===== src/rtl/imem_loader.sv =====
//==============================================================================
// Module      : imem_loader
// Description : Copies DEPTH words from a synchronous boot ROM into instruction
//               memory after reset, then enables the CPU run switch.
// Revision    : 1.0 - initial release
//==============================================================================
`timescale 1ns/1ps
`default_nettype none

module imem_loader #(
    parameter int DEPTH  = 64,
    parameter int ADDR_W = 6
) (
    input  logic              clock,
    input  logic              reset,
    input  logic              running_switch,
    input  logic              reload,
    output logic [ADDR_W-1:0] rom_addr,
    input  logic [31:0]       rom_data,
    output logic              imem_we,
    output logic [ADDR_W-1:0] imem_addr,
    output logic [31:0]       imem_wdata,
    output logic              load_done,
    output logic              cpu_run,
    output logic [ADDR_W:0]   word_count,
    output logic [31:0]       checksum
);

    typedef enum logic [1:0] {
        S_IDLE  = 2'd0,
        S_LOAD  = 2'd1,
        S_DRAIN = 2'd2,
        S_DONE  = 2'd3
    } state_t;

    localparam logic [ADDR_W-1:0] c_last_addr = ADDR_W'(DEPTH - 1);

    state_t            r_state;
    state_t            w_next;
    logic              w_enter_load;
    logic [ADDR_W-1:0] r_ptr;
    logic              r_wr_valid;
    logic [ADDR_W-1:0] r_wr_addr;
    logic              r_cpu_run;
    logic [ADDR_W:0]   r_count;
    logic [31:0]       r_sum;

    always_comb begin
        w_next = r_state;
        case (r_state)
            S_IDLE:  w_next = S_LOAD;
            S_LOAD:  if (r_ptr == c_last_addr) w_next = S_DRAIN;
            S_DRAIN: w_next = S_DONE;
            S_DONE:  if (reload) w_next = S_LOAD;
            default: w_next = S_IDLE;
        endcase
        w_enter_load = (w_next == S_LOAD) && (r_state != S_LOAD);
    end

    // The write stage trails the ROM read by one cycle to match ROM latency.
    always_ff @(posedge clock) begin
        if (reset) begin
            r_state    <= S_IDLE;
            r_ptr      <= '0;
            r_wr_valid <= 1'b0;
            r_wr_addr  <= '0;
            r_cpu_run  <= 1'b0;
            r_count    <= '0;
            r_sum      <= '0;
        end else begin
            r_state    <= w_next;
            r_wr_valid <= (r_state == S_LOAD);
            if (r_state == S_LOAD) begin
                r_wr_addr <= r_ptr;
            end

            if (w_enter_load) begin
                r_ptr <= '0;
            end else if ((r_state == S_LOAD) && (r_ptr != c_last_addr)) begin
                r_ptr <= r_ptr + ADDR_W'(1);
            end

            if (w_enter_load) begin
                r_count <= '0;
                r_sum   <= '0;
            end else if (r_wr_valid) begin
                r_count <= r_count + (ADDR_W+1)'(1);
                r_sum   <= r_sum + rom_data;
            end

            // Staying in DONE is required so a reload drops cpu_run on its edge.
            r_cpu_run <= (r_state == S_DONE) && (w_next == S_DONE) && running_switch;
        end
    end

    assign rom_addr   = r_ptr;
    assign imem_we    = r_wr_valid;
    assign imem_addr  = r_wr_addr;
    assign imem_wdata = r_wr_valid ? rom_data : 32'd0;
    assign load_done  = (r_state == S_DONE);
    assign cpu_run    = r_cpu_run;
    assign word_count = r_count;
    assign checksum   = r_sum;

endmodule

`default_nettype wire


===== config.mk =====
export PLATFORM = ihp-sg13g2
export DESIGN_NAME = imem_loader
export DESIGN_NICKNAME = d
export VERILOG_FILES = /design/src/rtl/imem_loader.sv
export SDC_FILE = /design/constraint.sdc
export NUM_CORES = 1
export LEC_CHECK = 0
export BUFFER_PORTS_ARGS = -buffer_cell sg13g2_buf_2
export CAP_MARGIN = 20
export CORE_MARGIN = 20
export CORE_UTILIZATION = 53
export DETAILED_ROUTE_END_ITERATION = 8
export MAX_ROUTING_LAYER = Metal4
export PLACE_DENSITY_LB_ADDON = 0.05
export SYNTH_ARGS = -nofsm -noshare
export SYNTH_HDL_FRONTEND = slang
export SYNTH_SLANG_ARGS = --single-unit
export TNS_END_PERCENT = 30

===== constraint.sdc =====
create_clock -name clock -period 5.75 [get_ports clock]
set_input_delay 0.575 -clock clock [delete_from_list [all_inputs] [get_ports clock]]
set_output_delay 0.575 -clock clock [all_outputs]
set_load 0.05 [all_outputs]

==> PnR_summary.wiki, run 1 <==
{| class="wikitable"
! Metric !! Value
|-
| Run status || complete, no violations
|-
| Post-Syn Area per Cell || 14.1 sq um
|-
| Final number of hold-violating endpoints || 0
|-
| Proportion of synthesized area in mux cells || 1.19%
|-
| Grt ovf || 0
|-
| Number of max-fanout violations in the final report || 0
|-
| Hold_sp || imem_addr[3]
|-
| Portion of the post-synthesis area used by sequential elements || 35.3%
|-
| Core occupancy in the finished layout || 63.0%
|-
| Detailed-routed wire length on Metal4 || 509 microns
|-
| Highest routed metal layer || Metal4
|-
| Startpoint of the worst-slack reg-to-reg timing path || checksum[18]
|-
| Post-synthesis share of cell area spent on and, or, nand and nor gates || 30.1%
|-
| Area overhead of the layout relative to synthesis || 15.5%
|-
| Pre-Repair DR Iteration Count || 4
|-
| Routability congestion estimate || 0.677
|-
| Setup-violating endpoint count in the final report || 0
|-
| CP arrival || 2.50 ns
|-
| Internal power component || 624 uW
|-
| Clock transition at the registers of the reported paths || 0.06 ns
|-
| Slew at the pin closest to its max-slew limit || 0.294 ns
|-
| Antenna violations before repair || 0
|-
| Clock Skews || 0.00892 ns
|-
| Number of top-level pins || 122
|-
| Worst slew margin || 88.3%
|-
| Wire length of the first global-routing pass || 24.1 mm
|-
| Category of the worst setup path launch point || input pin
|-
| Compound-cell area share of the yosys netlist || 11.2%
|-
| Maximum vdd drop || 1.09 mV
|-
| Antenna viol nets, final || 0
|-
| Yosys reg bits || 55
|-
| Number of input and output port buffers inserted || 121
|-
| Number of antenna cells inserted || 0
|-
| Top fanout value on the critical path || 8
|-
| Starting density of the core || 54.6%
|-
| RSZ-0062 raised after global routing || false
|-
| Final period util || 41.3%
|-
| Total routing usage reported by global routing || 11.2%
|-
| Leak Pwr || 0.358 uW
|-
| Category of the most critical setup path || input pin to flip-flop
|-
| Fraction of layout cells with a size suffix above 1 || 19.9%
|-
| Cells after Synth || 543
|-
| Area of the mapped netlist || 7640 sq um
|-
| Resize count post-CTS || 0
|-
| Proportion of power drawn by combinational gates || 15.1%
|-
| Max Transition Viols Final || 0
|-
| Total Wirelength || 15.3 mm
|-
| Row Count || 31
|-
| Main combinational cell family by area after synthesis || simple AND/OR/NAND/NOR gates
|-
| Proportion of total power due to net switching || 21.5%
|-
| Well tap count || 0
|-
| CP Data Required Time || 5.88 ns
|-
| Number of vias in the routed layout || 3829
|-
| Vias/cell || 5.38
|-
| Hold buffers post-CTS || 0
|-
| Die width || 160 microns
|-
| Length of routed Metal3 wiring || 6.26 mm
|-
| Die outline area || 25600 sq um
|-
| Routed length on Metal2 || 8.54 mm
|-
| Highest Clock Rate || 421 MHz
|-
| 1st-iter DRT viols || 192
|-
| Origin of the worst setup path || rom_data[9]
|-
| Post-route DRC || 0
|-
| TritonCTS Buffers || 9
|-
| Post-detailed-placement half-perimeter wirelength || 12.5 mm
|-
| NumNets Final || 749
|-
| Final routed wire length divided by cell count || 21.5 microns
|-
| Clock period minus worst slack || 2.37 ns
|-
| Synth unique cells || 35
|-
| Largest net degree at the start of global routing || 9
|-
| Net switching power of the design || 171 uW
|-
| Deepest clock path buffer count || 2
|-
| Overall die height || 160 microns
|-
| CORE AREA || 14000 sq um
|-
| Power density relative to cell area || 90.1 nW/um^2
|-
| Crit path capture type || flip-flop
|-
| # clock sinks || 55
|-
| Power share of the sequential group || 66.6%
|-
| Primary FF master, synth || sg13g2_dfrbpq_1
|-
| Root buffer selected by CTS || sg13g2_buf_4
|-
| Final sum of negative setup slack || 0 ns
|-
| Skew-Pair Late Insertion Delay || 0.24 ns
|-
| Worst hold path type || flip-flop to flip-flop
|-
| CTS tree || done
|-
| H-tree levels || 3
|-
| Xor/xnor share of the synthesized area || 12.9%
|-
| Setup Buffers After CTS || 0
|-
| Max-cap violations || 0
|-
| Via count of the first global-routing pass || 3821
|-
| Clk pwr share || 18.3%
|-
| Warnings, synthesis || 1
|}
layout by cell type (no fill, tap or decap), types with 7 or more instances in the layout:
master / n
sg13g2_a21o_1: 9
sg13g2_a21oi_1: 31
sg13g2_a221oi_1: 7
sg13g2_a22oi_1: 10
sg13g2_and2_1: 34
sg13g2_buf_1: 20
sg13g2_buf_2: 121
sg13g2_buf_4: 9
sg13g2_dfrbpq_1: 55
sg13g2_inv_1: 24
sg13g2_nand2_1: 65
sg13g2_nand3_1: 19
sg13g2_nand4_1: 9
sg13g2_nor2_1: 95
sg13g2_nor3_1: 9
sg13g2_o21ai_1: 24
sg13g2_or2_1: 9
sg13g2_tiehi: 55
sg13g2_xnor2_1: 35
sg13g2_xor2_1: 33
sequential cells by signal, summed over array words and instances (netlist names):
name and cells:
word_count 7, rom_addr 6, imem_addr 6, imem_we 1
r_state 2, cpu_run 1, checksum 32
final cells by class:
cell class / instances / area [sq um]
clock buffer: 9 / 131
fill: 775 / 5180
sequential: 55 / 2690
multi-input combinational: 428 / 4230
tie: 55 / 399
timing repair buffer: 141 / 1240
inverter: 23 / 125
clock inverter: 1 / 5.44
layer usage:
metal / vias to the layer above / global-route usage (%)
Metal1: 2097 / -
Metal2: 1642 / 22.0
Metal3: 90 / 11.5
Metal4: 0 / 0.0706
Metal5: - / -
power by group through the flow:
stage	Sequential [uW]	Clock, uW	Combinational, uW
finish	530	145	120
global route	530	165	132
CTS	530	152	121
detailed placement	538	0	120
global placement	538	0	118
floorplan	547	0	82.9
path summary, 6_finish.rpt:
path	endpoint	cells past startpoint	slack [ns]
setup / recovery	checksum[31]	14	3.38
hold / removal	imem_addr[3]	2	0.30
setup reg to reg	checksum[31]	12	3.61
hold reg to reg	imem_addr[3]	2	0.30
cells in the mapped netlist (5+ instances only):
master / n / share of area, %
sg13g2_inv_1: 23 / 1.6
sg13g2_xnor2_1: 35 / 6.6
sg13g2_nand2b_1: 6 / 0.71
sg13g2_and3_1: 5 / 0.83
sg13g2_o21ai_1: 24 / 2.8
sg13g2_nor2_1: 95 / 9.0
sg13g2_nand4_1: 9 / 1.3
sg13g2_and2_1: 34 / 4.0
sg13g2_buf_1: 14 / 1.3
sg13g2_nand3_1: 19 / 2.3
sg13g2_a22oi_1: 10 / 1.4
sg13g2_a221oi_1: 7 / 1.3
sg13g2_mux2_1: 5 / 1.2
sg13g2_nor3_1: 9 / 1.1
sg13g2_buf_8: 13 / 4.0
sg13g2_xor2_1: 33 / 6.3
sg13g2_dfrbpq_1: 55 / 35
sg13g2_a21oi_1: 31 / 3.7
sg13g2_or2_1: 9 / 1.1
sg13g2_nand2_1: 65 / 6.2
sg13g2_a21o_1: 9 / 1.5
through the flow:
| step | hold slack (ns) | worst slack (ns) | total power, uW | cells | cell area, sq um |
|---|---|---|---|---|---|
| 2_1_floorplan | 0.309 | 3.46 | 630 | 597 | 8030 |
| 3_3_place_gp | 0.289 | 3.19 | 656 | 702 | 8690 |
| 3_5_place_dp | 0.290 | 3.13 | 658 | 702 | 8690 |
| 4_1_cts | 0.305 | 3.39 | 802 | 712 | 8830 |
| 5_1_grt | 0.330 | 3.27 | 826 | 712 | 8830 |
| 6_report | 0.302 | 3.38 | 795 | 712 | 8830 |
kinds of logic after synthesis:
logic type	after synthesis
AO/OA/AOI/OAI	83
XOR/XNOR	68
buffers and inverters	59
flip-flops	55
multiplexers	5
other	1
AND/OR/NAND/NOR	272
critical path, cell delays in order:
cell	delay (ns)
sg13g2_buf_2	0.06
sg13g2_buf_1	0.15
sg13g2_xor2_1	0.14
sg13g2_nand4_1	0.23
sg13g2_nor4_2	0.22
sg13g2_and3_1	0.16
sg13g2_a22oi_1	0.09
sg13g2_and3_2	0.15
sg13g2_a221oi_1	0.19
sg13g2_or3_2	0.16
sg13g2_o21ai_1	0.09
sg13g2_nor4_2	0.11
sg13g2_xor2_1	0.14
sg13g2_nor2_2	0.04
(Power assumes the default switching activity.)
==> run 2: changes to the inputs <==
==> constraint.sdc (replaced) <==
create_clock -name clock -period 2.35 [get_ports clock]
set_input_delay 0.235 -clock clock [delete_from_list [all_inputs] [get_ports clock]]
set_output_delay 0.235 -clock clock [all_outputs]
set_load 0.05 [all_outputs]
==> PnR_summary.wiki, run 2 (synthesis results as in run 1) <==
{| class="wikitable"
! Metric !! Value
|-
| Well tap count || 0
|-
| Final routed wire length divided by cell count || 21.2 microns
|-
| Largest net degree at the start of global routing || 9
|-
| Placed cell areas || 8710 sq um
|-
| Die outline area || 25600 sq um
|-
| Worst slew margin || 88.2%
|-
| Vias/cell || 5.33
|-
| Total routing usage reported by global routing || 11.0%
|-
| Top fanout value on the critical path || 7
|-
| Number of max-fanout violations in the final report || 0
|-
| CORE AREA || 14000 sq um
|-
| Clock period minus worst slack || 2.13 ns
|-
| Clock Skews || 0.0105 ns
|-
| Total design power || 1940 uW
|-
| Row Count || 31
|-
| Number of top-level pins || 122
|-
| Crit path buf inv count || 0
|-
| Run status || complete, no violations
|-
| Worst-path cell with the longest stage delay || sg13g2_a21o_1
|-
| Worst hold path type || input pin to flip-flop
|-
| Delay of the slowest critical-path stage || 0.27 ns
|-
| Slew at the pin closest to its max-slew limit || 0.296 ns
|-
| RSZ-0062 raised after global routing || false
|-
| Highest Clock Rate || 468 MHz
|-
| Crit path capture type || flip-flop
|-
| Final instance area || 8840 sq um
|-
| Total Wirelength || 15.1 mm
|-
| Skew-Pair Late Insertion Delay || 0.24 ns
|-
| Area overhead of the layout relative to synthesis || 15.7%
|-
| Clock transition at the registers of the reported paths || 0.05 ns
|-
| Leading cell type in the layout, fill and taps excluded || sg13g2_buf_2
|-
| # clock sinks || 55
|-
| Final sum of negative setup slack || 0 ns
|-
| Final period util || 90.8%
|-
| Deepest clock path buffer count || 2
|-
| Max Transition Viols Final || 0
|-
| Max-cap violations || 0
|-
| Fraction of layout cells with a size suffix above 1 || 19.9%
|-
| Category of the worst setup path launch point || flip-flop
|-
| Category of the most critical setup path || flip-flop to flip-flop
|-
| Core occupancy in the finished layout || 63.1%
|-
| Power density relative to cell area || 220 nW/um^2
|-
| Antenna violations before repair || 0
|-
| TritonCTS Buffers || 9
|-
| Starting density of the core || 54.6%
|-
| Resize count post-CTS || 0
|-
| Number of vias in the routed layout || 3807
|-
| Maximum vdd drop || 3.20 mV
|-
| Routability congestion estimate || 0.685
|-
| Filler cell count in the final layout || 786
|-
| NumNets Final || 751
|-
| CP arrival || 2.26 ns
|-
| Grt ovf || 0
|-
| 1st-iter DRT viols || 146
|-
| Setup-violating endpoint count in the final report || 0
|-
| Kind of cell adding the most delay to the critical path || compound AO/OA/AOI/OAI gates
|-
| Final number of hold-violating endpoints || 0
|-
| Register Area || 2690 sq um
|-
| Setup Buffers After CTS || 0
|-
| Number of antenna cells inserted || 0
|-
| Hold buffers post-CTS || 0
|-
| Overall die height || 160 microns
|-
| H-tree levels || 3
|-
| Leak Pwr || 0.356 uW
|-
| Number of input and output port buffers inserted || 121
|-
| Cells along the critical path || a22oi_1 -> or2_1 -> a221oi_1 -> a21o_1 -> and2_1 -> o21ai_1 -> a21o_1 -> o21ai_1 -> a21oi_2 -> a21oi_2 -> mux2_1 -> mux2_1
|-
| Area of the multi-input gates || 4230 sq um
|-
| Flip-flop count of the largest register, all copies and words added || 32
|-
| Cells after DPL || 704
|-
| Final standard cell count with taps included and fillers excluded || 714
|-
| Post-route DRC || 0
|-
| Post-detailed-placement half-perimeter wirelength || 12.5 mm
|-
| CTS tree || done
|-
| Antenna viol nets, final || 0
|-
| Commonest cells after routing, fill and taps aside || sg13g2_buf_2 (121), sg13g2_nor2_1 (95), sg13g2_nand2_1 (65)
|-
| Die width || 160 microns
|-
| Root buffer selected by CTS || sg13g2_buf_4
|-
| Via count of the first global-routing pass || 3844
|-
| Pre-Repair DR Iteration Count || 4
|-
| CP Data Required Time || 2.47 ns
|-
| Wire length of the first global-routing pass || 23.8 mm
|}
run 2: cell types whose count changed in the layout (fill, tap and decap cells not counted), sizes merged:
cell / delta
buf: +2
run 2: layout make-up:
type	instances	share of cell area [%]
Multi-Input combinational cell	428	47.8
Tie cell	55	4.51
Timing Repair Buffer	143	14.2
Sequential cell	55	30.5
Clock inverter	1	0.0616
Inverter	23	1.42
Clock buffer	9	1.48
run 2: through the flow:
step	worst slack (ns)	hold slack [ns]
floorplan	0.245	0.309
global placement	0.198	0.289
detailed placement	0.142	0.290
CTS	0.211	0.137
global route	0.00460	0.128
finish	0.216	0.151
run 2: layer usage:
layer   routed length (microns)  GRT usage [%]  part of all wire (%)
Metal2                     8630           20.9                    57
Metal4                      276              0                   1.8
Metal5                        0              -                     0
Metal3                     6220           11.8                    41
run 2: worst reg2reg max path: stages, from the launching register on:
cell and delay (ns):
sg13g2_dfrbpq_1 0.22, sg13g2_a22oi_1 0.09, sg13g2_or2_1 0.16, sg13g2_a221oi_1 0.25, sg13g2_a21o_1 0.27, sg13g2_and2_1 0.14
sg13g2_o21ai_1 0.08, sg13g2_a21o_1 0.14, sg13g2_o21ai_1 0.15, sg13g2_a21oi_2 0.12, sg13g2_a21oi_2 0.09, sg13g2_mux2_1 0.18
sg13g2_mux2_1 0.14
run 2: report_power, final:
| part | internal [uW] | switching (uW) | total (uW) |
|---|---|---|---|
| clock | 143 | 207 | 350 |
| combinational | 103 | 192 | 295 |
| sequential | 1280 | 13.8 | 1300 |
run 2: final timing paths:
kind | cells past startpoint | to | start | slack [ns]
setup / recovery | 12 | checksum[23] | checksum[1] | 0.22
hold / removal | 2 | cpu_run | running_switch | 0.15
setup reg to reg | 12 | checksum[23] | checksum[1] | 0.22
hold reg to reg | 2 | imem_addr[3] | imem_addr[3] | 0.30
==> run 3: changes to the inputs <==
--- a/config.mk
+++ b/config.mk
@@ -7,11 +7,14 @@
 export LEC_CHECK = 0
 export BUFFER_PORTS_ARGS = -buffer_cell sg13g2_buf_2
 export CAP_MARGIN = 20
+export CELL_PAD_IN_SITES_DETAIL_PLACEMENT = 0
+export CELL_PAD_IN_SITES_GLOBAL_PLACEMENT = 2
 export CORE_MARGIN = 20
-export CORE_UTILIZATION = 53
+export CORE_UTILIZATION = 34
 export DETAILED_ROUTE_END_ITERATION = 8
 export MAX_ROUTING_LAYER = Metal4
 export PLACE_DENSITY_LB_ADDON = 0.05
+export RECOVER_POWER = 50
 export SYNTH_ARGS = -nofsm -noshare
 export SYNTH_HDL_FRONTEND = slang
 export SYNTH_SLANG_ARGS = --single-unit
==> PnR_summary.wiki, run 3 (synthesis results as in run 1) <==
{| class="wikitable"
! Metric !! Value
|-
| Number of top-level pins || 122
|-
| Run status || complete, no violations
|-
| Antenna viol nets, final || 0
|-
| Length of routed Metal3 wiring || 7.39 mm
|-
| Top fanout value on the critical path || 6
|-
| 1st-iter DRT viols || 139
|-
| Setup Buffers After CTS || 0
|-
| RSZ-0062 raised after global routing || false
|-
| Length in cells of the worst reg-to-reg path || 13
|-
| Net switching power of the design || 459 uW
|-
| Largest net degree at the start of global routing || 9
|-
| Row Count || 38
|-
| Leak Pwr || 0.805 uW
|-
| Number of max-fanout violations in the final report || 0
|-
| Slew at the pin closest to its max-slew limit || 0.324 ns
|-
| NumNets Final || 755
|-
| Cells along the critical path || buf_1 -> nand4_1 -> nand4_1 -> a221oi_1 -> a21oi_1 -> o21ai_1 -> nand4_1 -> a22oi_1 -> or2_2 -> a221oi_1 -> nor4_2 -> xor2_1 -> nor2_2
|-
| Cell repeated most along the worst path || sg13g2_nand4_1
|-
| Max Transition Viols Final || 0
|-
| Category of the worst setup path launch point || flip-flop
|-
| Capture instance of the worst register-to-register path || checksum[31]
|-
| Total Wirelength || 17.1 mm
|-
| Post-detailed-placement half-perimeter wirelength || 14.1 mm
|-
| Flip-flop count of the largest register, all copies and words added || 32
|-
| Max-cap violations || 0
|-
| H-tree levels || 3
|-
| Routability congestion estimate || 0.662
|-
| Die width || 190 microns
|-
| Vias/cell || 5.30
|-
| Final standard cell count with taps included and fillers excluded || 718
|-
| Overall die height || 190 microns
|-
| Hold buffers post-CTS || 0
|-
| Proportion of power drawn by combinational gates || 13.8%
|-
| Fraction of layout cells with a size suffix above 1 || 12.1%
|-
| CP arrival || 2.22 ns
|-
| Post-route DRC || 0
|-
| Setup-violating endpoint count in the final report || 0
|-
| Clock period minus worst slack || 2.16 ns
|-
| Routed length on Metal2 || 9.70 mm
|-
| Final routed wire length divided by cell count || 23.9 microns
|-
| Number of antenna cells inserted || 0
|-
| Reg2Reg Setup Slack || 0.19 ns
|-
| CP Data Required Time || 2.41 ns
|-
| Crit path capture type || flip-flop
|-
| Clock Skews || 0.00408 ns
|-
| Via count of the first global-routing pass || 3980
|-
| Delay of the slowest critical-path stage || 0.25 ns
|-
| Die outline area || 36100 sq um
|-
| Maximum vdd drop || 3.25 mV
|-
| Worst slew margin || 87.1%
|-
| CTS tree || done
|-
| Antenna violations before repair || 0
|-
| Internal power component || 1670 uW
|-
| Root buffer selected by CTS || sg13g2_buf_8
|-
| Starting density of the core || 35.6%
|-
| Origin of the worst setup path || checksum[9]
|-
| Pre-Repair DR Iteration Count || 4
|-
| Detailed-routed wire length on Metal4 || 44 microns
|-
| Startpoint of the worst-slack reg-to-reg timing path || checksum[9]
|-
| Highest Clock Rate || 463 MHz
|-
| Power share of the sequential group || 61.1%
|-
| Area overhead of the layout relative to synthesis || 15.9%
|-
| CORE AREA || 21400 sq um
|-
| Total routing usage reported by global routing || 8.90%
|-
| Grt ovf || 0
|-
| Commonest cells after routing, fill and taps aside || sg13g2_nor2_1 (95), sg13g2_buf_1 (81), sg13g2_buf_2 (66)
|-
| Resize count post-CTS || 0
|-
| Category of the most critical setup path || flip-flop to flip-flop
|-
| Skew-Pair Late Insertion Delay || 0.18 ns
|-
| Clock transition at the registers of the reported paths || 0.03 ns
|-
| # clock sinks || 55
|-
| Proportion of total power due to net switching || 21.5%
|-
| Number of vias in the routed layout || 3806
|-
| Final sum of negative setup slack || 0 ns
|-
| Final number of hold-violating endpoints || 0
|-
| Final period util || 91.8%
|-
| Cells after DPL || 708
|-
| Worst hold path type || input pin to flip-flop
|-
| Worst slack on hold paths || 0.208 ns
|-
| Well tap count || 0
|-
| Worst-path cell with the longest stage delay || sg13g2_a221oi_1
|-
| Total design power || 2130 uW
|-
| Core occupancy in the finished layout || 41.3%
|-
| Clk pwr share || 25.1%
|-
| Crit path to || checksum[31]
|-
| TritonCTS Buffers || 9
|-
| Power density relative to cell area || 241 nW/um^2
|-
| Number of input and output port buffers inserted || 121
|-
| Wire length of the first global-routing pass || 26.7 mm
|-
| Leading cell type in the layout, fill and taps excluded || sg13g2_nor2_1
|-
| Deepest clock path buffer count || 2
|}
-- run 3: changes by cell type in the layout (fill, tap and decap cells not counted), sizes merged --
cell,previous run,this run
buf,152,156
-- run 3: cell type report --
class | count | area (sq um)
fillers | 1450 | 12600
multi-input cells | 428 | 4230
flip-flops and latches | 55 | 2690
repair buffers | 147 | 1190
tie cells | 55 | 399
clock buffers | 9 | 212
inverters | 23 | 125
clock inverters | 1 | 5.44
-- run 3: layer usage --
layer   up-vias  share of wire [%]  GRT usage [%]
Metal1     2109                  -              -
Metal2     1683                 57           16.4
Metal3       14                 43           9.97
Metal4        0               0.26              0
Metal5        -                  0              -
-- run 3: stage by stage --
stage          area (sq um)  setup slack [ns]
2_1_floorplan          8030             0.245
3_3_place_gp           8730             0.165
3_5_place_dp           8730             0.112
4_1_cts                8950             0.179
5_1_grt                8850           0.00584
6_report               8850             0.192
-- run 3: power by group through the flow --
stage / combinational, uW / clock [uW] / sequential, uW
after floorplan: 203 / 0 / 1340
after global routing: 326 / 586 / 1300
after global placement: 300 / 0 / 1320
after detailed placement: 301 / 0 / 1320
final: 295 / 534 / 1300
after CTS: 303 / 552 / 1300
-- run 3: worst min path at each step --
stage,startpoint,to,slack [ns],cells after the start
finish,running_switch,cpu_run,0.21,2
global route,running_switch,cpu_run,0.19,2
CTS,running_switch,cpu_run,0.18,2
detailed placement,imem_addr[3],imem_addr[3],0.29,2
global placement,imem_addr[0],imem_addr[0],0.29,2
floorplan,r_state[1],r_state[1],0.31,2
-- run 3: critical path: cells and delay by family, from the launching register on --
kind	cells	cell delay (ns)
compound gates	5	0.76
flops	1	0.22
simple gates	6	0.79
buf+inv	1	0.13
xor+xnor	1	0.15
